This design was run with modified .lib files in place of the original ASAP7 PDK's. Gate delays, capacitances and power were changed (see the excerpt below), so these are not the results of the original ASAP7. The PDK's .lef, .gds and wire RC files are unchanged.

$ cat config.mk
export PLATFORM = asap7
export DESIGN_NAME = xbus_arbiter
export DESIGN_NICKNAME = d
export VERILOG_FILES = /design/src/rtl/xbus_arbiter_pkg.sv /design/src/rtl/xarb_rr_pick.sv /design/src/rtl/xbus_arbiter.sv
export SDC_FILE = /design/constraint.sdc
export NUM_CORES = 1
export LEC_CHECK = 0
export BUFFER_PORTS_ARGS = -buffer_cell BUFx2_ASAP7_75t_R
export CORE_MARGIN = 3
export CORE_UTILIZATION = 30
export CORNER = WC
export CTS_BUF_LIST = BUFx8_ASAP7_75t_R
export DETAILED_ROUTE_END_ITERATION = 12
export PLACE_DENSITY = 0.61
export RECOVER_POWER = 25
export SLEW_MARGIN = 20
export SYNTH_ARGS = -nofsm -noshare
export SYNTH_HDL_FRONTEND = slang
export SYNTH_SLANG_ARGS = --single-unit
export WC_NLDM_LIB_FILES = /design/modified/asap7sc7p5t_AO_RVT_SS_nldm_211120.lib /design/modified/asap7sc7p5t_INVBUF_RVT_SS_nldm_220122.lib /design/modified/asap7sc7p5t_OA_RVT_SS_nldm_211120.lib /design/modified/asap7sc7p5t_SIMPLE_RVT_SS_nldm_211120.lib /design/modified/asap7sc7p5t_SEQ_RVT_SS_nldm_220123.lib
$ cat constraint.sdc
# times in ps, capacitances in fF
create_clock -name clk -period 260 [get_ports clk]
set_input_delay 52 -clock clk [delete_from_list [all_inputs] [get_ports clk]]
set_output_delay 52 -clock clk [all_outputs]
set_load 2 [all_outputs]
$ cat src/rtl/xbus_arbiter_pkg.sv
// xbus_arbiter_pkg
// Shared definitions for the two-master bus arbiter: bus widths, FSM state
// encodings and the bound on consecutive locked accesses.
package xbus_arbiter_pkg;

  localparam int ADDR_W = 32;
  localparam int DATA_W = 32;

  typedef enum logic [1:0] {
    XBUS_IDLE   = 2'd0,
    XBUS_ACCESS = 2'd1,
    XBUS_RESP   = 2'd2
  } xbus_state_e;

  localparam int XBUS_LOCK_MAX = 8;

endpackage

$ cat src/rtl/xarb_rr_pick.sv
// xarb_rr_pick
// Combinational round-robin picker for two requesters.
// Ports:
//   req[1:0]   request vector (bit k = master k)
//   last_gnt   master granted most recently
//   gnt_valid  at least one request present
//   gnt_id     chosen master; on a tie, the one not granted last
module xarb_rr_pick (
  input  logic [1:0] req,
  input  logic       last_gnt,
  output logic       gnt_valid,
  output logic       gnt_id
);

  assign gnt_valid = |req;

  always_comb begin
    if (req == 2'b11) gnt_id = ~last_gnt;
    else              gnt_id = req[1];
  end

endmodule

$ cat src/rtl/xbus_arbiter.sv
// xbus_arbiter
// Shares one memory-mapped bus between master 0 (processor) and master 1
// (external/debug port). One access at a time: IDLE -> ACCESS -> RESP.
// Decoder inputs are driven for exactly the ACCESS cycle; read data and trap
// are registered at the end of ACCESS and returned with the ack in RESP.
// Optional macro: XBUS_ARB_LOCK_EN enables bounded grant locking
// (RESP -> ACCESS for the same master, at most XBUS_LOCK_MAX in a row).
// Ports:
//   clk, rst                      clock, synchronous active-high reset
//   mK_req/addr/we/wdata/lock     master K request side
//   mK_ack/rdata/err              master K response side
//   bus_addr/sel/we/wdata         to decoder / slaves
//   bus_rdata, bus_trap           from decoder
module xbus_arbiter
  import xbus_arbiter_pkg::*;
(
  input  logic              clk,
  input  logic              rst,
  input  logic              m0_req,
  input  logic [ADDR_W-1:0] m0_addr,
  input  logic              m0_we,
  input  logic [DATA_W-1:0] m0_wdata,
  input  logic              m0_lock,
  input  logic              m1_req,
  input  logic [ADDR_W-1:0] m1_addr,
  input  logic              m1_we,
  input  logic [DATA_W-1:0] m1_wdata,
  input  logic              m1_lock,
  output logic              m0_ack,
  output logic [DATA_W-1:0] m0_rdata,
  output logic              m0_err,
  output logic              m1_ack,
  output logic [DATA_W-1:0] m1_rdata,
  output logic              m1_err,
  output logic [ADDR_W-1:0] bus_addr,
  output logic              bus_sel,
  output logic              bus_we,
  output logic [DATA_W-1:0] bus_wdata,
  input  logic [DATA_W-1:0] bus_rdata,
  input  logic              bus_trap
);

  xbus_state_e       state_q, state_d;
  logic              gnt_q, gnt_d;
  logic              last_gnt_q;
  logic              err_cap_q;
  logic [DATA_W-1:0] m0_rdata_q, m1_rdata_q;
  logic              pick_valid, pick_id;
  logic              lock_go;

  xarb_rr_pick u_pick (
    .req       ({m1_req, m0_req}),
    .last_gnt  (last_gnt_q),
    .gnt_valid (pick_valid),
    .gnt_id    (pick_id)
  );

`ifdef XBUS_ARB_LOCK_EN
  localparam logic [2:0] LOCK_LAST = 3'(XBUS_LOCK_MAX - 1);
  logic [2:0] lock_cnt_q;
  logic       gnt_req, gnt_lock;

  assign gnt_req  = gnt_q ? m1_req  : m0_req;
  assign gnt_lock = gnt_q ? m1_lock : m0_lock;
  // lock_cnt_q counts locked re-grants already taken in this run, so the
  // run is at most XBUS_LOCK_MAX accesses including the first one.
  assign lock_go  = (state_q == XBUS_RESP) && gnt_req && gnt_lock &&
                    (lock_cnt_q != LOCK_LAST);

  always_ff @(posedge clk) begin
    if (rst)                      lock_cnt_q <= '0;
    else if (state_q == XBUS_RESP) lock_cnt_q <= lock_go ? lock_cnt_q + 3'd1 : '0;
  end
`else
  logic unused_lock;
  assign unused_lock = m0_lock ^ m1_lock;
  assign lock_go     = 1'b0;
`endif

  // State register
  always_ff @(posedge clk) begin
    if (rst) begin
      state_q <= XBUS_IDLE;
      gnt_q   <= 1'b0;
    end else begin
      state_q <= state_d;
      gnt_q   <= gnt_d;
    end
  end

  // Next-state logic
  always_comb begin
    state_d = state_q;
    gnt_d   = gnt_q;
    case (state_q)
      XBUS_IDLE: begin
        if (pick_valid) begin
          state_d = XBUS_ACCESS;
          gnt_d   = pick_id;
        end
      end
      XBUS_ACCESS: state_d = XBUS_RESP;
      XBUS_RESP:   state_d = lock_go ? XBUS_ACCESS : XBUS_IDLE;
      default:     state_d = XBUS_IDLE;
    endcase
  end

  // Output logic
  always_comb begin
    bus_sel   = 1'b0;
    bus_addr  = '0;
    bus_we    = 1'b0;
    bus_wdata = '0;
    m0_ack    = 1'b0;
    m1_ack    = 1'b0;
    m0_err    = 1'b0;
    m1_err    = 1'b0;
    if (state_q == XBUS_ACCESS) begin
      bus_sel   = 1'b1;
      bus_addr  = gnt_q ? m1_addr  : m0_addr;
      bus_we    = gnt_q ? m1_we    : m0_we;
      bus_wdata = gnt_q ? m1_wdata : m0_wdata;
    end
    if (state_q == XBUS_RESP) begin
      m0_ack = ~gnt_q;
      m1_ack =  gnt_q;
      m0_err = ~gnt_q & err_cap_q;
      m1_err =  gnt_q & err_cap_q;
    end
  end

  assign m0_rdata = m0_rdata_q;
  assign m1_rdata = m1_rdata_q;

  // Capture registers; rdata is kept per master so it holds across the
  // other master's accesses. last_gnt only moves when a run ends.
  always_ff @(posedge clk) begin
    if (rst) begin
      err_cap_q  <= 1'b0;
      m0_rdata_q <= '0;
      m1_rdata_q <= '0;
      last_gnt_q <= 1'b1;
    end else begin
      if (state_q == XBUS_ACCESS) begin
        err_cap_q <= bus_trap;
        if (gnt_q) m1_rdata_q <= bus_rdata;
        else       m0_rdata_q <= bus_rdata;
      end
      if ((state_q == XBUS_RESP) && !lock_go) last_gnt_q <= gnt_q;
    end
  end

endmodule
$ cat asap7_excerpts/config.mk
# Excerpt of asap7/config.mk
# A value set with ?= is a default, which the design's own settings replace.
export DONT_USE_CELLS          = *x1p*_ASAP7* *xp*_ASAP7*
export DONT_USE_CELLS          += SDF* ICG*
export PLACE_DENSITY ?= 0.60
export MIN_ROUTING_LAYER       ?= M2
export MIN_CLK_ROUTING_LAYER   ?= M4
export MAX_ROUTING_LAYER       ?= M7
$ cat asap7_excerpts/tech.lef
# Excerpt of asap7/lef/asap7_tech_1x_201209.lef
LAYER M2
  TYPE ROUTING ;
  DIRECTION HORIZONTAL ;
  WIDTH 0.018 ;
  PITCH 0.045 0.036 ;
END M2
LAYER M3
  TYPE ROUTING ;
  DIRECTION VERTICAL ;
  PITCH 0.036 ;
  WIDTH 0.018 ;
END M3
LAYER M4
  TYPE ROUTING ;
  DIRECTION HORIZONTAL ;
  PITCH 0.048 ;
  WIDTH 0.024 ;
END M4
LAYER M5
  TYPE ROUTING ;
  DIRECTION VERTICAL ;
  PITCH 0.048 ;
  WIDTH 0.024 ;
END M5
LAYER M6
  TYPE ROUTING ;
  DIRECTION HORIZONTAL ;
  PITCH 0.064 ;
  WIDTH 0.032 ;
END M6
LAYER M7
  TYPE ROUTING ;
  DIRECTION VERTICAL ;
  PITCH 0.064 ;
  WIDTH 0.032 ;
  TYPE ROUTING ;
  DIRECTION VERTICAL ;
END M7
# Excerpt of asap7/lef/asap7sc7p5t_28_R_1x_220121a.lef
SITE asap7sc7p5t
  CLASS CORE ;
  SIZE 0.054 BY 0.270 ;
END asap7sc7p5t
$ cat asap7_excerpts/setRC.tcl
# Excerpt of asap7/setRC.tcl
# kohm/um and fF/um, for estimates until the routed wires are extracted.
set_layer_rc -layer M2 -resistance 4.62311E-02 -capacitance 1.84542E-01
set_layer_rc -layer M3 -resistance 3.63251E-02 -capacitance 1.53955E-01
set_layer_rc -layer M4 -resistance 2.03083E-02 -capacitance 1.89434E-01
set_layer_rc -layer M5 -resistance 1.93005E-02 -capacitance 1.71593E-01
set_layer_rc -layer M6 -resistance 1.18619E-02 -capacitance 1.76146E-01
set_layer_rc -layer M7 -resistance 1.25311E-02 -capacitance 1.47030E-01
set_wire_rc -signal -resistance 3.23151E-02 -capacitance 1.73323E-01
set_wire_rc -clock -resistance 5.13971E-02 -capacitance 1.44549E-01
$ cat asap7_excerpts/modified/cells.lib
/* modified .lib (not the original values) */
/* An excerpt, not the whole library; the values are the modified ones that the flow read. Cells:
   for some kinds of gate, the type with the most total area after synthesis of run 1. It also
   covers part of the worst setup path after synthesis of run 1. Some of that path's arcs have their
   delay table, with only the index points near the path's slews and loads. Further tables are
   examples, with their first few index points only. All files have the units and conditions of the
   first. Other cells, attributes and tables are omitted. */
/* /design/modified/asap7sc7p5t_AO_RVT_SS_nldm_211120.lib (modified) */
library (asap7sc7p5t_AO_RVT_SS_nldm_211120) {
  delay_model : table_lookup;
  capacitive_load_unit (1,ff);
  leakage_power_unit : "1pW";
  time_unit : "1ps";
  voltage_unit : "1V";
  nom_voltage : 0.63;
  lu_table_template (delay_template_7x7_x1) {
    variable_1 : input_net_transition;
    variable_2 : total_output_net_capacitance;
  }
  power_lut_template (power_template_7x7_x1) {
    variable_1 : input_transition_time;
    variable_2 : total_output_net_capacitance;
  }
  cell (AO21x1_ASAP7_75t_R) {
    area : 0.08748;
    leakage_power () {
      value : 925.431;
    }
    pin (Y) {
      direction : output;
      function : "(A1 * A2) + (B)";
      timing () {
        related_pin : "A1";
        timing_sense : positive_unate;
        timing_type : combinational;
        cell_rise (delay_template_7x7_x1) {
          index_1 ("5, 10");
          index_2 ("0.72, 1.44");
          values ( \
            "17.1713, 20.8252", \
            "18.05, 21.7061" \
          );
        }
      }
      internal_power () {
        related_pin : "B";
        when : "(!A1 * !A2)";
        rise_power (power_template_7x7_x1) {
          index_1 ("5, 10, 20");
          index_2 ("0.72, 1.44, 2.88");
          values ( \
            "0.0743107, 0.0767484, 0.0786114", \
            "0.0721581, 0.0746902, 0.0767292", \
            "0.0682005, 0.0704408, 0.0729777" \
          );
        }
      }
    }
    pin (A1) {
      direction : input;
      capacitance : 0.524796;
    }
    pin (A2) {
      direction : input;
      capacitance : 0.538817;
    }
    pin (B) {
      direction : input;
      capacitance : 0.539724;
    }
  }
}
/* /design/modified/asap7sc7p5t_INVBUF_RVT_SS_nldm_220122.lib (modified) */
library (asap7sc7p5t_INVBUF_RVT_SS_nldm_211120) {
  lu_table_template (delay_template_7x7_x1) {
    variable_1 : input_net_transition;
    variable_2 : total_output_net_capacitance;
  }
  cell (BUFx12f_ASAP7_75t_R) {
    area : 0.26244;
    pin (Y) {
      direction : output;
      function : "A";
      timing () {
        related_pin : "A";
        timing_sense : positive_unate;
        timing_type : combinational;
        cell_fall (delay_template_7x7_x1) {
          index_1 ("40, 80, 160");
          index_2 ("5.76, 11.52, 23.04");
          values ( \
            "29.8013, 32.7567, 37.6043", \
            "38.0699, 41.1839, 46.2669", \
            "49.0403, 52.4769, 57.8761" \
          );
        }
      }
    }
    pin (A) {
      direction : input;
      capacitance : 2.08876;
    }
  }
  cell (BUFx3_ASAP7_75t_R) {
    area : 0.08748;
    pin (Y) {
      direction : output;
      function : "A";
      timing () {
        related_pin : "A";
        timing_sense : positive_unate;
        timing_type : combinational;
        cell_rise (delay_template_7x7_x1) {
          index_1 ("10, 20, 40");
          index_2 ("1.44, 2.88, 5.76");
          values ( \
            "19.4094, 22.5293, 28.0937", \
            "22.5288, 25.628, 31.1847", \
            "28.0943, 31.2292, 36.7609" \
          );
        }
      }
    }
    pin (A) {
      direction : input;
      capacitance : 0.564199;
    }
  }
  cell (BUFx6f_ASAP7_75t_R) {
    area : 0.1458;
    leakage_power () {
      value : 3734.09;
    }
    pin (Y) {
      direction : output;
      function : "A";
      timing () {
        related_pin : "A";
        timing_sense : positive_unate;
        timing_type : combinational;
        cell_rise (delay_template_7x7_x1) {
          index_1 ("5, 10, 20");
          index_2 ("2.88, 5.76, 11.52, 23.04");
          values ( \
            "17.0428, 20.1867, 25.7647, 36.3136", \
            "18.6214, 21.8188, 27.3502, 37.9169", \
            "21.6549, 24.7726, 30.3034, 40.847" \
          );
        }
      }
    }
    pin (A) {
      direction : input;
      capacitance : 1.07447;
    }
  }
  cell (INVx1_ASAP7_75t_R) {
    area : 0.04374;
    leakage_power () {
      value : 381.865;
    }
    pin (Y) {
      direction : output;
      function : "!A";
    }
    pin (A) {
      direction : input;
      capacitance : 0.520889;
    }
  }
  cell (INVx3_ASAP7_75t_R) {
    area : 0.0729;
    pin (Y) {
      direction : output;
      function : "!A";
      timing () {
        related_pin : "A";
        timing_sense : negative_unate;
        timing_type : combinational;
        cell_rise (delay_template_7x7_x1) {
          index_1 ("5, 10, 20, 40");
          index_2 ("1.44, 2.88, 5.76");
          values ( \
            "5.21323, 7.32277, 11.4098", \
            "6.35481, 8.44523, 12.596", \
            "8.35072, 10.8892, 14.9501", \
            "11.0049, 14.5329, 19.8444" \
          );
        }
      }
    }
    pin (A) {
      direction : input;
      capacitance : 1.47795;
    }
  }
}
/* /design/modified/asap7sc7p5t_OA_RVT_SS_nldm_211120.lib (modified) */
library (asap7sc7p5t_OA_RVT_SS_nldm_211120) {
  lu_table_template (delay_template_7x7_x1) {
    variable_1 : input_net_transition;
    variable_2 : total_output_net_capacitance;
  }
  cell (OA211x2_ASAP7_75t_R) {
    area : 0.11664;
    leakage_power () {
      value : 897.888;
    }
    pin (Y) {
      direction : output;
      function : "(A1 * B * C) + (A2 * B * C)";
      timing () {
        related_pin : "A1";
        timing_sense : positive_unate;
        timing_type : combinational;
        cell_rise (delay_template_7x7_x1) {
          index_1 ("5, 10");
          index_2 ("1.44, 2.88");
          values ( \
            "34.4288, 40.3661", \
            "35.6915, 41.6142" \
          );
        }
      }
    }
    pin (A1) {
      direction : input;
      capacitance : 0.416317;
    }
    pin (A2) {
      direction : input;
      capacitance : 0.442891;
    }
    pin (B) {
      direction : input;
      capacitance : 0.335747;
    }
    pin (C) {
      direction : input;
      capacitance : 0.345144;
    }
  }
}
/* /design/modified/asap7sc7p5t_SIMPLE_RVT_SS_nldm_211120.lib (modified) */
library (asap7sc7p5t_SIMPLE_RVT_SS_nldm_211120) {
  lu_table_template (delay_template_7x7_x1) {
    variable_1 : input_net_transition;
    variable_2 : total_output_net_capacitance;
  }
  power_lut_template (power_template_7x7_x1) {
    variable_1 : input_transition_time;
    variable_2 : total_output_net_capacitance;
  }
  cell (AND2x2_ASAP7_75t_R) {
    area : 0.08748;
    leakage_power () {
      value : 1468;
    }
    pin (Y) {
      direction : output;
      function : "(A * B)";
      timing () {
        related_pin : "A";
        timing_sense : positive_unate;
        timing_type : combinational;
        cell_rise (delay_template_7x7_x1) {
          index_1 ("20, 40");
          index_2 ("1.44, 2.88, 5.76");
          values ( \
            "22.3436, 26.2493, 33.1558", \
            "25.703, 29.56, 36.4617" \
          );
        }
      }
      internal_power () {
        related_pin : "B";
        rise_power (power_template_7x7_x1) {
          index_1 ("5, 10");
          index_2 ("1.44, 2.88");
          values ( \
            "0.156898, 0.163735", \
            "0.154979, 0.161363" \
          );
        }
      }
    }
    pin (A) {
      direction : input;
      capacitance : 0.487771;
    }
    pin (B) {
      direction : input;
      capacitance : 0.534523;
    }
  }
  cell (AND2x4_ASAP7_75t_R) {
    area : 0.1458;
    pin (Y) {
      direction : output;
      function : "(A * B)";
      timing () {
        related_pin : "B";
        timing_sense : positive_unate;
        timing_type : combinational;
        cell_rise (delay_template_7x7_x1) {
          index_1 ("10, 20, 40");
          index_2 ("2.88, 5.76");
          values ( \
            "19.576, 23.455", \
            "21.8783, 25.7449", \
            "26.1293, 29.9883" \
          );
        }
      }
    }
    pin (A) {
      direction : input;
      capacitance : 1.03857;
    }
    pin (B) {
      direction : input;
      capacitance : 0.997212;
    }
  }
  cell (NOR2x1_ASAP7_75t_R) {
    area : 0.08748;
    leakage_power () {
      value : 676.265;
    }
    pin (Y) {
      direction : output;
      function : "(!A * !B)";
      timing () {
        related_pin : "A";
        timing_sense : negative_unate;
        timing_type : combinational;
        cell_rise (delay_template_7x7_x1) {
          index_1 ("5, 10, 20");
          index_2 ("0.72, 1.44, 2.88");
          values ( \
            "8.92461, 11.9007, 17.7878", \
            "9.96915, 12.9673, 18.8787", \
            "11.7774, 14.798, 20.7453" \
          );
        }
      }
    }
    pin (A) {
      direction : input;
      capacitance : 0.930803;
    }
    pin (B) {
      direction : input;
      capacitance : 0.946097;
    }
  }
  cell (OR4x1_ASAP7_75t_R) {
    area : 0.10206;
    leakage_power () {
      value : 526.805;
    }
    pin (Y) {
      direction : output;
      function : "(A) + (B) + (C) + (D)";
      timing () {
        related_pin : "A";
        timing_sense : positive_unate;
        timing_type : combinational;
        cell_rise (delay_template_7x7_x1) {
          index_1 ("5, 10, 20");
          index_2 ("0.72, 1.44, 2.88");
          values ( \
            "12.3732, 15.5054, 21.5059", \
            "13.5761, 16.7088, 22.742", \
            "15.8455, 18.9848, 24.9482" \
          );
        }
      }
    }
    pin (A) {
      direction : input;
      capacitance : 0.542908;
    }
    pin (B) {
      direction : input;
      capacitance : 0.499682;
    }
    pin (C) {
      direction : input;
      capacitance : 0.495736;
    }
    pin (D) {
      direction : input;
      capacitance : 0.514447;
    }
  }
}
/* /design/modified/asap7sc7p5t_SEQ_RVT_SS_nldm_220123.lib (modified) */
library (asap7sc7p5t_SEQ_RVT_SS_nldm_220123) {
  lu_table_template (delay_template_7x7) {
    variable_1 : input_net_transition;
    variable_2 : total_output_net_capacitance;
  }
  power_lut_template (passive_power_template_7x1) {
    variable_1 : input_transition_time;
  }
  cell (DFFHQNx1_ASAP7_75t_R) {
    area : 0.2916;
    leakage_power () {
      value : 2487.11;
    }
    pin (QN) {
      direction : output;
      function : "IQN";
      timing () {
        related_pin : "CLK";
        timing_sense : non_unate;
        timing_type : rising_edge;
        cell_fall (delay_template_7x7) {
          index_1 ("5, 10");
          index_2 ("0.72, 1.44, 2.88, 5.76");
          values ( \
            "66.1856, 74.1614, 86.7162, 104.994", \
            "67.926, 75.8977, 88.4651, 106.748" \
          );
        }
      }
    }
    pin (CLK) {
      direction : input;
      capacitance : 0.46897;
      internal_power () {
        when : "(!D * !QN)";
        fall_power (passive_power_template_7x1) {
          index_1 ("5, 10");
          values ( \
            "0.356529, 0.354867" \
          );
        }
      }
    }
    pin (D) {
      direction : input;
      capacitance : 0.550962;
    }
    ff (IQN,IQNN) {
      clocked_on : "CLK";
      next_state : "!D";
    }
  }
}
Results with the modified .lib:
The excerpt's cells in the synthesized netlist of run 1:

Instances and area
* DFFHQNx1: count 69, area of all instances 20.120 sq um
* AND2x2: count 131, area of all instances 11.460 sq um
* AO21x1: count 78, area of all instances 6.823 sq um
* BUFx6f: count 41, area of all instances 5.978 sq um
* OA211x2: count 35, area of all instances 4.082 sq um
* OR4x1: count 33, area of all instances 3.368 sq um
* INVx1: count 69, area of all instances 3.018 sq um
* NOR2x1: count 33, area of all instances 2.887 sq um
* BUFx12f: count 4, area of all instances 1.050 sq um
* BUFx3: count 7, area of all instances 0.612 sq um
* INVx3: count 3, area of all instances 0.219 sq um
* AND2x4: count 1, area of all instances 0.146 sq um
* other types (11): count 103, area of all instances 10.046 sq um
* total: count 607, area of all instances 69.809 sq um

Slew, load and delay along the worst setup path after synthesis of run 1:

OpenSTA, ideal clock, no wires.

* path type: register to output
* clock arrival at the launching flip-flop: 0.0 ps

Arc by arc
* DFFHQNx1: arc CLK->QN, transitions rise->fall, slew at the input 0.0 ps, fanout 1, load capacitance 2.09 fF, cell delay 78.1 ps, arrival at the output 78.1 ps
* BUFx12f: arc A->Y, transitions fall->fall, slew at the input 44.9 ps, fanout 10, load capacitance 7.80 fF, cell delay 31.9 ps, arrival at the output 109.9 ps
* INVx3: arc A->Y, transitions fall->rise, slew at the input 12.9 ps, fanout 2, load capacitance 2.08 fF, cell delay 7.9 ps, arrival at the output 117.9 ps
* BUFx6f: arc A->Y, transitions rise->rise, slew at the input 9.4 ps, fanout 10, load capacitance 5.43 fF, cell delay 21.2 ps, arrival at the output 139.1 ps
* AND2x4: arc B->Y, transitions rise->rise, slew at the input 15.9 ps, fanout 4, load capacitance 2.49 fF, cell delay 20.4 ps, arrival at the output 159.5 ps
* BUFx6f: arc A->Y, transitions rise->rise, slew at the input 12.6 ps, fanout 10, load capacitance 6.39 fF, cell delay 23.2 ps, arrival at the output 182.7 ps
* BUFx3: arc A->Y, transitions rise->rise, slew at the input 17.7 ps, fanout 10, load capacitance 4.88 fF, cell delay 28.8 ps, arrival at the output 211.5 ps
* AND2x2: arc A->Y, transitions rise->rise, slew at the input 24.4 ps, fanout 1, load capacitance 2.00 fF, cell delay 24.6 ps, arrival at the output 236.1 ps

* arrival time: 236.1 ps
* data required time: 208.0 ps
* setup slack: -28.1 ps

Results with the modified .lib:
==> results.sh, run 1 <==
export IMPL_outcome="complete, but fails checks"
export IMPL_violations="setup timing"
export IMPL_grt_overflow=0
export IMPL_synth_area_leaders="DFFHQNx1 (29%), AND2x2 (16%), AO21x1 (9.8%)"
export IMPL_cts_sinks=69
export IMPL_die_h_um=21.25
export IMPL_yosysUniqueCellTypes=23
export IMPL_avgSynthCellArea_um2=0.1150
export IMPL_cts_clk_slew_worst_paths_ps=20
export IMPL_synth_top_area_cell="DFFHQNx1"
export IMPL_rrSetupSlack_ps=-59
export IMPL_min_period_ps=380.8
export IMPL_worstHoldPathType="input pin to register"
export IMPL_yosysWarnings=1
export IMPL_vias=6537
export IMPL_grt_max_degree=42
export IMPL_syn_area_um2=69.81
export IMPL_worstSetupStartpoint="gnt_q"
export IMPL_nets=1054
export IMPL_r2r_start="gnt_q"
export IMPL_gr_usage_all_layers_pct=7.244
export IMPL_finClkSkew_ps=3.348
export IMPL_hpwl_um=2277
export IMPL_drc_errors=0
export IMPL_crit_end="bus_addr[3]"
export IMPL_drive_above_1_share_pct=64.61
export IMPL_wl_m3_um=1117
export IMPL_core_um2=226.1
export IMPL_ys_top_cells_by_count="AND2x2 (131), AO21x1 (78), DFFHQNx1 (69), INVx1 (69), BUFx6f (41)"
export IMPL_portBuffers=300
export IMPL_cp_max_fo=20
export IMPL_min_period_over_period_pct=146.5
export IMPL_fin_tns_setup_ps=-11055
export IMPL_cp_end_kind="primary output"
export IMPL_finalWeightedCongestion=0.5384
export IMPL_wl_m4_um=499
export IMPL_cts_max_path_buffers=2
export IMPL_worstRegToRegCells=6
export IMPL_path_class="register to primary output"
export IMPL_powerDensity_nw_per_um2=7427
export IMPL_max_freq_ghz=2.626
export IMPL_r2r_end="m1_rdata[3]"
export IMPL_yosys_register_bits=69
export IMPL_cts_max_level=3
export IMPL_layout_setup_ws_ps=-120.8
export IMPL_grt_setup_unrepaired="yes"
export IMPL_ios=303
export IMPL_final_max_slew_viol_count=0
export IMPL_start_util_pct=30.87
export IMPL_relSlewSlack_pct=71.63
export IMPL_start_kind="register"
export IMPL_via_per_inst=6.537
export IMPL_clock_latency_ps=62
export IMPL_cts_made_buffers=9
export IMPL_synthCells=607
export IMPL_tritoncts="done"
export IMPL_max_cap_violations=0
export IMPL_die_w_um=21.25
export IMPL_dr_first_iter_drc_count=122
export IMPL_insertedDiodeCount=0
export IMPL_timing_worst_slew_pin_value_ps=90.79
export IMPL_required_ps=208
export IMPL_postRouteAntennaNets=0
export IMPL_mappedNetlistNets=776
export IMPL_ys_seq_area_share_pct=28.82
export IMPL_grt_pass1_wl_um=3955
export IMPL_avgRoutedWirePerCell_um=3.000
export IMPL_leakage_uw=1.163
export IMPL_drt_m2_wl_um=1048
export IMPL_synth_ff_type="DFFHQNx1"
export IMPL_setup_viol=136
export IMPL_area_delta_synth_final_pct=49.31
export IMPL_die_area_um2=451.7
export IMPL_cp_arrival_ps=329
export IMPL_p_total_uw=774.1
export IMPL_hold_violations=0
export IMPL_yosysMostFrequentCell="AND2x2"
export IMPL_clockRootBuffer="BUFx8"
export IMPL_grt_pass1_vias=5920
export IMPL_max_vdd_ir_drop_mv=3.568
export IMPL_rows=55
export IMPL_dr_pass1_iters=4
export IMPL_finalWirelength_um=3000
export IMPL_yosysTopAreaCellShare_pct=28.82
export IMPL_async_flop_share_pct=0
export IMPL_hold_buffers=0
metrics by stage:
stage | hold WS [ps] | setup WS, ps | std cells | utilization, % | instance area (µm²)
after floorplan | 72.58 | -16.07 | 607 | - | 72.84
after global placement | 87.24 | -55.70 | 955 | 39.48 | 89.29
after detailed placement | 87.19 | -60.35 | 955 | 39.48 | 89.29
after CTS | 25.73 | -120.8 | 984 | 43.58 | 98.56
after global routing | 25.71 | -129.3 | 1000 | 46.09 | 104.2
final | 28.29 | -120.8 | 1000 | 46.09 | 104.2
placed cells by master, fill, tap and decap left out, types with 2 or more instances in the layout:
master / n
AND2x2: 100
AND2x4: 31
AND3x1: 2
AND3x4: 4
AND5x1: 32
AO21x1: 78
AO21x2: 20
BUFx12f: 24
BUFx2: 231
BUFx3: 12
BUFx4f: 12
BUFx6f: 79
BUFx8: 9
DFFHQNx1: 66
DFFHQNx2: 2
INVx1: 67
INVx2: 3
INVx3: 3
INVx5: 3
NOR2x1: 33
OA211x2: 35
OR3x1: 2
OR4x1: 33
worst max-delay path, cell delays in order, from the launching register on:
cell and delay, ps:
DFFHQNx3 115, BUFx6f 36, BUFx12f 27, AND2x2 23, AO21x1 23, AND2x2 21, BUFx6f 20
registers in the layout, indices dropped and copies added (netlist names):
name and cells:
err_cap_q 1, gnt_q 1, last_gnt_q 1, m0_rdata 32, m1_rdata 32, state_q 2
worst min-delay path by stage:
stage	from	end	slack, ps	cells after the start
2_1_floorplan	bus_rdata[10]	m0_rdata[10]	73	2
3_3_place_gp	m0_rdata[5]	m0_rdata[5]	87	2
3_5_place_dp	m0_rdata[5]	m0_rdata[5]	87	2
4_1_cts	bus_rdata[8]	m0_rdata[8]	26	3
5_1_grt	bus_rdata[8]	m0_rdata[8]	26	3
6_report	bus_rdata[8]	m0_rdata[8]	28	3
power by group:
group          total, µW  switching [µW]  internal, µW
combinational        331             124           206
clock                224             102           121
sequential           220            7.39           212
total                774             234           539
logic make-up after synthesis:
family / count (synthesis) / synth area share (%)
and+or+nand+nor: 236 / 31.87
buffers and inverters: 166 / 20.28
AOI/OAI and AO/OA: 136 / 19.03
DFF: 69 / 28.82
timing repair:
action	4_1_cts	5_1_grt
setup buffers	4	10
gates cloned	9	10
endpoints found under the setup margin	137	137
gates resized for setup	155	98
pin swaps	2	23
layout make-up:
class,instances,area (µm²)
clock inverter,7,0.7873
tap,110,3.208
multi-input combinational,375,37.98
sequential,69,20.18
timing repair buffer,358,37.11
inverter,72,3.397
fill,1154,121.9
clock buffer,9,1.575
routing by layer:
layer	GRT usage (%)	part of all wire [%]
M2	14.03	35
M3	11.16	37
M4	6.088	17
M5	5.148	11
M6	0	0
M7	0	0
Power figures use the tool's default switching activity.
==> inputs of run 2 (changes only) <==
--- a/config.mk
+++ b/config.mk
@@ -13,6 +13,7 @@
 export DETAILED_ROUTE_END_ITERATION = 12
 export PLACE_DENSITY = 0.61
 export RECOVER_POWER = 25
+export SKIP_CTS_REPAIR_TIMING = 1
 export SLEW_MARGIN = 20
 export SYNTH_ARGS = -nofsm -noshare
 export SYNTH_HDL_FRONTEND = slang
Results with the modified .lib:
==> results.sh, run 2 (synthesized netlist as in run 1, its figures left out) <==
export IMPL_grtUsagem2_pct=13.13
export IMPL_p_seq_share_pct=30.0
export IMPL_ios=303
export IMPL_finalWeightedCongestion=0.5384
export IMPL_crit_chain="BUFx12f > AND2x2 > AO21x1 > AND2x4 > BUFx2"
export IMPL_timing_worst_slew_pin_value_ps=131.8
export IMPL_cts_max_level=3
export IMPL_rows=55
export IMPL_layout_setup_ws_ps=-121.1
export IMPL_outcome="complete, but fails checks"
export IMPL_vias=6318
export IMPL_drc_errors=0
export IMPL_via_per_inst=6.408
export IMPL_drt_m2_wl_um=996
export IMPL_cp_end_kind="primary output"
export IMPL_start_util_pct=30.87
export IMPL_grt_max_degree=42
export IMPL_relSlewSlack_pct=58.81
export IMPL_hold_violations=0
export IMPL_p_sw_uw=223.8
export IMPL_hpwl_um=2277
export IMPL_slowest_stage="DFFHQNx3"
export IMPL_fin_tns_setup_ps=-10326
export IMPL_max_freq_ghz=2.624
export IMPL_comb_power_share_pct=39.5
export IMPL_violations="setup timing"
export IMPL_portBuffers=300
export IMPL_cp_arrival_ps=329
export IMPL_die_area_um2=451.7
export IMPL_grt_setup_unrepaired="yes"
export IMPL_path_class="register to primary output"
export IMPL_cp_max_fo=41
export IMPL_die_h_um=21.25
export IMPL_max_vdd_ir_drop_mv=3.520
export IMPL_finClkSkew_ps=3.272
export IMPL_cts_sinks=69
export IMPL_tritoncts="done"
export IMPL_cts_clk_slew_worst_paths_ps=20
export IMPL_wl_m4_um=494
export IMPL_insertedDiodeCount=0
export IMPL_max_stage_delay_ps=119
export IMPL_clockRootBuffer="BUFx8"
export IMPL_grt_use_m4_pct=6.445
export IMPL_layout_commonest_cell="BUFx2"
export IMPL_core_um2=226.1
export IMPL_min_period_ps=381.1
export IMPL_worstHoldPathType="input pin to register"
export IMPL_setup_viol=137
export IMPL_clock_latency_ps=62
export IMPL_placedCellCount=955
export IMPL_dr_first_iter_drc_count=164
export IMPL_grt_overflow=0
export IMPL_dr_pass1_iters=4
export IMPL_powerDensity_nw_per_um2=7511
export IMPL_max_cap_violations=0
export IMPL_cts_max_path_buffers=2
export IMPL_nets=1040
export IMPL_internal_power_uw=506.3
export IMPL_postRouteAntennaNets=0
export IMPL_clockPowerShare_pct=30.5
export IMPL_final_max_slew_viol_count=0
export IMPL_grt_pass1_wl_um=3763
export IMPL_die_w_um=21.25
export IMPL_final_cell_mix="BUFx2 (266), AND2x2 (108), AO21x1 (78)"
export IMPL_use_m3_pct=10.15
export IMPL_required_ps=208
export IMPL_final_util_pct=43.04
export IMPL_finalWirelength_um=2809
export IMPL_area_delta_synth_final_pct=39.43
export IMPL_gr_usage_all_layers_pct=6.867
export IMPL_rrSetupSlack_ps=-54
export IMPL_drive_above_1_share_pct=64.04
export IMPL_swShare_pct=30.62
export IMPL_grt_pass1_vias=5761
export IMPL_start_kind="register"
export IMPL_grt_busiest_layer="M2"
export IMPL_cts_made_buffers=9
export IMPL_avgRoutedWirePerCell_um=2.849
export IMPL_final_instance_count_excl_fill=986
export IMPL_leakage_uw=1.000
export IMPL_wl_m3_um=995
export IMPL_min_period_over_period_pct=146.6
-- run 2: through the flow --
step / hold WS (ps) / power [µW] / setup slack, ps / instance area, µm²
6_report: 28.35 / 731.1 / -121.1 / 97.34
3_5_place_dp: 87.19 / 482.1 / -60.35 / 89.29
4_1_cts: 25.73 / 702.4 / -128.4 / 91.65
2_1_floorplan: 72.58 / 416.7 / -16.07 / 72.84
3_3_place_gp: 87.24 / 481.8 / -55.70 / 89.29
5_1_grt: 25.78 / 754.4 / -130.4 / 97.34
-- run 2: final timing paths --
path / startpoint / to / cells past startpoint
max: gnt_q / bus_addr[22] / 5
max reg2reg: gnt_q / m1_rdata[14] / 4
min reg2reg: m0_rdata[1] / m0_rdata[1] / 2
min: bus_rdata[8] / m0_rdata[8] / 3
-- run 2: final cells by class --
class                      count  area (µm²)
timing repair buffer         344       30.68
tap                          110       3.208
fill                        1202       128.8
sequential                    69       20.18
clock inverter                 7      0.7873
multi-input combinational    375       37.51
clock buffer                   9       1.575
inverter                      72       3.397
-- run 2: worst max-delay path, delay by kind of cell (launching register included) --
family / cells / cell delay [ps]
AOI/OAI and AO/OA: 1 / 25
and+or+nand+nor: 2 / 47
DFF: 1 / 119
buffers and inverters: 2 / 65
-- run 2: power groups by stage --
stage                     Sequential, µW  Combinational [µW]  Clock [µW]
after global placement               226                 256           0
final                                220                 289         223
after CTS                            220                 257         226
after floorplan                      225                 192           0
after global routing                 220                 301         233
after detailed placement             226                 257           0
-- run 2: layer usage --
metal | part of all wire [%] | up-vias
M5 | 11 | 2
M6 | 0 | 0
M1 | - | 2531
M2 | 35 | 3142
M3 | 35 | 475
M4 | 18 | 168
M7 | 0 | -
==> inputs of run 3 (changes only) <==
--- a/config.mk
+++ b/config.mk
@@ -13,6 +13,7 @@
 export DETAILED_ROUTE_END_ITERATION = 12
 export PLACE_DENSITY = 0.61
 export RECOVER_POWER = 25
+export REMOVE_ABC_BUFFERS = 1
 export SKIP_CTS_REPAIR_TIMING = 1
 export SLEW_MARGIN = 20
 export SYNTH_ARGS = -nofsm -noshare
Results with the modified .lib:
==> results.sh, run 3 (synthesized netlist as in run 1, its figures left out) <==
export IMPL_min_from="bus_rdata[7]"
export IMPL_r2r_end="m1_rdata[20]"
export IMPL_grt_pass1_vias=5794
export IMPL_final_cell_mix="BUFx2 (231), AND2x2 (105), BUFx6f (90)"
export IMPL_grt_max_degree=44
export IMPL_p_total_uw=764.2
export IMPL_start_util_pct=30.87
export IMPL_die_area_um2=451.7
export IMPL_avgRoutedWirePerCell_um=2.982
export IMPL_area_delta_synth_final_pct=50.17
export IMPL_tritoncts="done"
export IMPL_powerDensity_nw_per_um2=7290
export IMPL_insertedDiodeCount=0
export IMPL_vias=6503
export IMPL_min_period_ps=381.9
export IMPL_worstRegToRegCells=6
export IMPL_grt_setup_unrepaired="yes"
export IMPL_layout_commonest_cell="BUFx2"
export IMPL_max_vdd_ir_drop_mv=2.756
export IMPL_cts_sinks=69
export IMPL_cts_max_level=3
export IMPL_cp_arrival_ps=330
export IMPL_dr_first_iter_drc_count=80
export IMPL_clockRootBuffer="BUFx8"
export IMPL_cts_clk_slew_worst_paths_ps=19
export IMPL_grt_pass1_wl_um=3792
export IMPL_nets=1064
export IMPL_setup_viol=136
export IMPL_relSlewSlack_pct=70.97
export IMPL_use_m3_pct=11.25
export IMPL_cts_made_buffers=9
export IMPL_outcome="complete, but fails checks"
export IMPL_slowest_stage="DFFHQNx3"
export IMPL_leakage_uw=1.171
export IMPL_max_stage_delay_ps=117
export IMPL_cts_max_path_buffers=2
export IMPL_clock_latency_ps=61
export IMPL_dr_pass1_iters=4
export IMPL_grt_overflow=0
export IMPL_portBuffers=300
export IMPL_worstHoldPathType="input pin to register"
export IMPL_cp_end_kind="primary output"
export IMPL_rrSetupSlack_ps=-69
export IMPL_hpwl_um=2261
export IMPL_hold_violations=0
export IMPL_finalWirelength_um=3009
export IMPL_fin_tns_setup_ps=-11481
export IMPL_grtUsagem2_pct=12.21
export IMPL_min_path_cells=3
export IMPL_crit_chain="BUFx6f > BUFx12f > AND2x4 > AO21x1 > AND2x2 > BUFx6f"
export IMPL_r2r_start="gnt_q"
export IMPL_drive_above_1_share_pct=64.52
export IMPL_max_cap_violations=0
export IMPL_rows=55
export IMPL_finalWeightedCongestion=0.5321
export IMPL_die_h_um=21.25
export IMPL_ios=303
export IMPL_crit_top_cell="BUFx6f"
export IMPL_max_freq_ghz=2.619
export IMPL_path_class="register to primary output"
export IMPL_n_fill_cell=1144
export IMPL_die_w_um=21.25
export IMPL_min_period_over_period_pct=146.9
export IMPL_via_per_inst=6.445
export IMPL_final_max_slew_viol_count=0
export IMPL_grt_use_m4_pct=6.632
export IMPL_finClkSkew_ps=2.324
export IMPL_drc_errors=0
export IMPL_start_kind="register"
export IMPL_core_um2=226.1
export IMPL_cp_max_fo=7
export IMPL_hold_path_endpoint="m0_rdata[7]"
export IMPL_required_ps=208
export IMPL_layout_setup_ws_ps=-121.9
export IMPL_postRouteAntennaNets=0
export IMPL_timing_worst_slew_pin_value_ps=92.90
export IMPL_violations="setup timing"
export IMPL_grt_busiest_layer="M2"
export IMPL_gr_usage_all_layers_pct=6.918
==> run 3: cell count changes in the layout (fill, tap and decap cells not counted), sizes merged <==
cell     change
BUF         +24
CKINVDC      -1
==> run 3: worst max-delay path by stage <==
stage / from / cells past startpoint / to / slack [ps]
final: gnt_q / 6 / bus_wdata[7] / -122
after global routing: gnt_q / 6 / bus_wdata[25] / -133
after CTS: gnt_q / 5 / bus_addr[0] / -120
after detailed placement: gnt_q / 5 / bus_addr[0] / -50
after global placement: gnt_q / 4 / m1_rdata[9] / -49
after floorplan: gnt_q / 3 / m0_rdata[11] / -704
==> run 3: layer usage <==
layer	wire (µm)	share of wire, %
M7	0	0
M3	1184	39
M2	984	33
M4	539	18
M6	0	0
M5	301	10
==> run 3: cell type report <==
| type | count | area [µm²] | area share, % |
|---|---|---|---|
| timing repair buffer | 368 | 38.53 | 36.76 |
| clock inverter | 6 | 0.3353 | 0.3199 |
| inverter | 72 | 3.339 | 3.185 |
| clock buffer | 9 | 1.575 | 1.502 |
| multi-input combinational | 375 | 37.66 | 35.92 |
| sequential | 69 | 20.18 | 19.25 |
| tap | 110 | 3.208 | 3.060 |
==> run 3: metrics by stage <==
step           setup WS, ps  hold WS (ps)  cell area (µm²)  util [%]  std cells
2_1_floorplan        -704.4         54.04            58.89         -        513
3_3_place_gp         -48.57         87.63            88.00     38.92        957
3_5_place_dp         -50.08         87.59            88.00     38.92        957
4_1_cts              -119.9         26.82            89.91     39.76        972
5_1_grt              -133.2         25.62            104.8     46.36       1009
6_report             -121.9         28.58            104.8     46.36       1009
==> run 3: critical path: cells and delay by family (launching register included) <==
family | cells | cell delay [ps]
compound gates | 1 | 22
buf+inv | 3 | 87
flops | 1 | 117
simple gates | 2 | 39
==> run 3: report_power, final <==
group / leakage, µW / total, µW / internal, µW / switching (µW)
clock network: 0.0217 / 207 / 116 / 91.3
registers: 0.144 / 220 / 213 / 7.23
logic: 1.01 / 337 / 212 / 124
total: 1.17 / 764 / 540 / 223
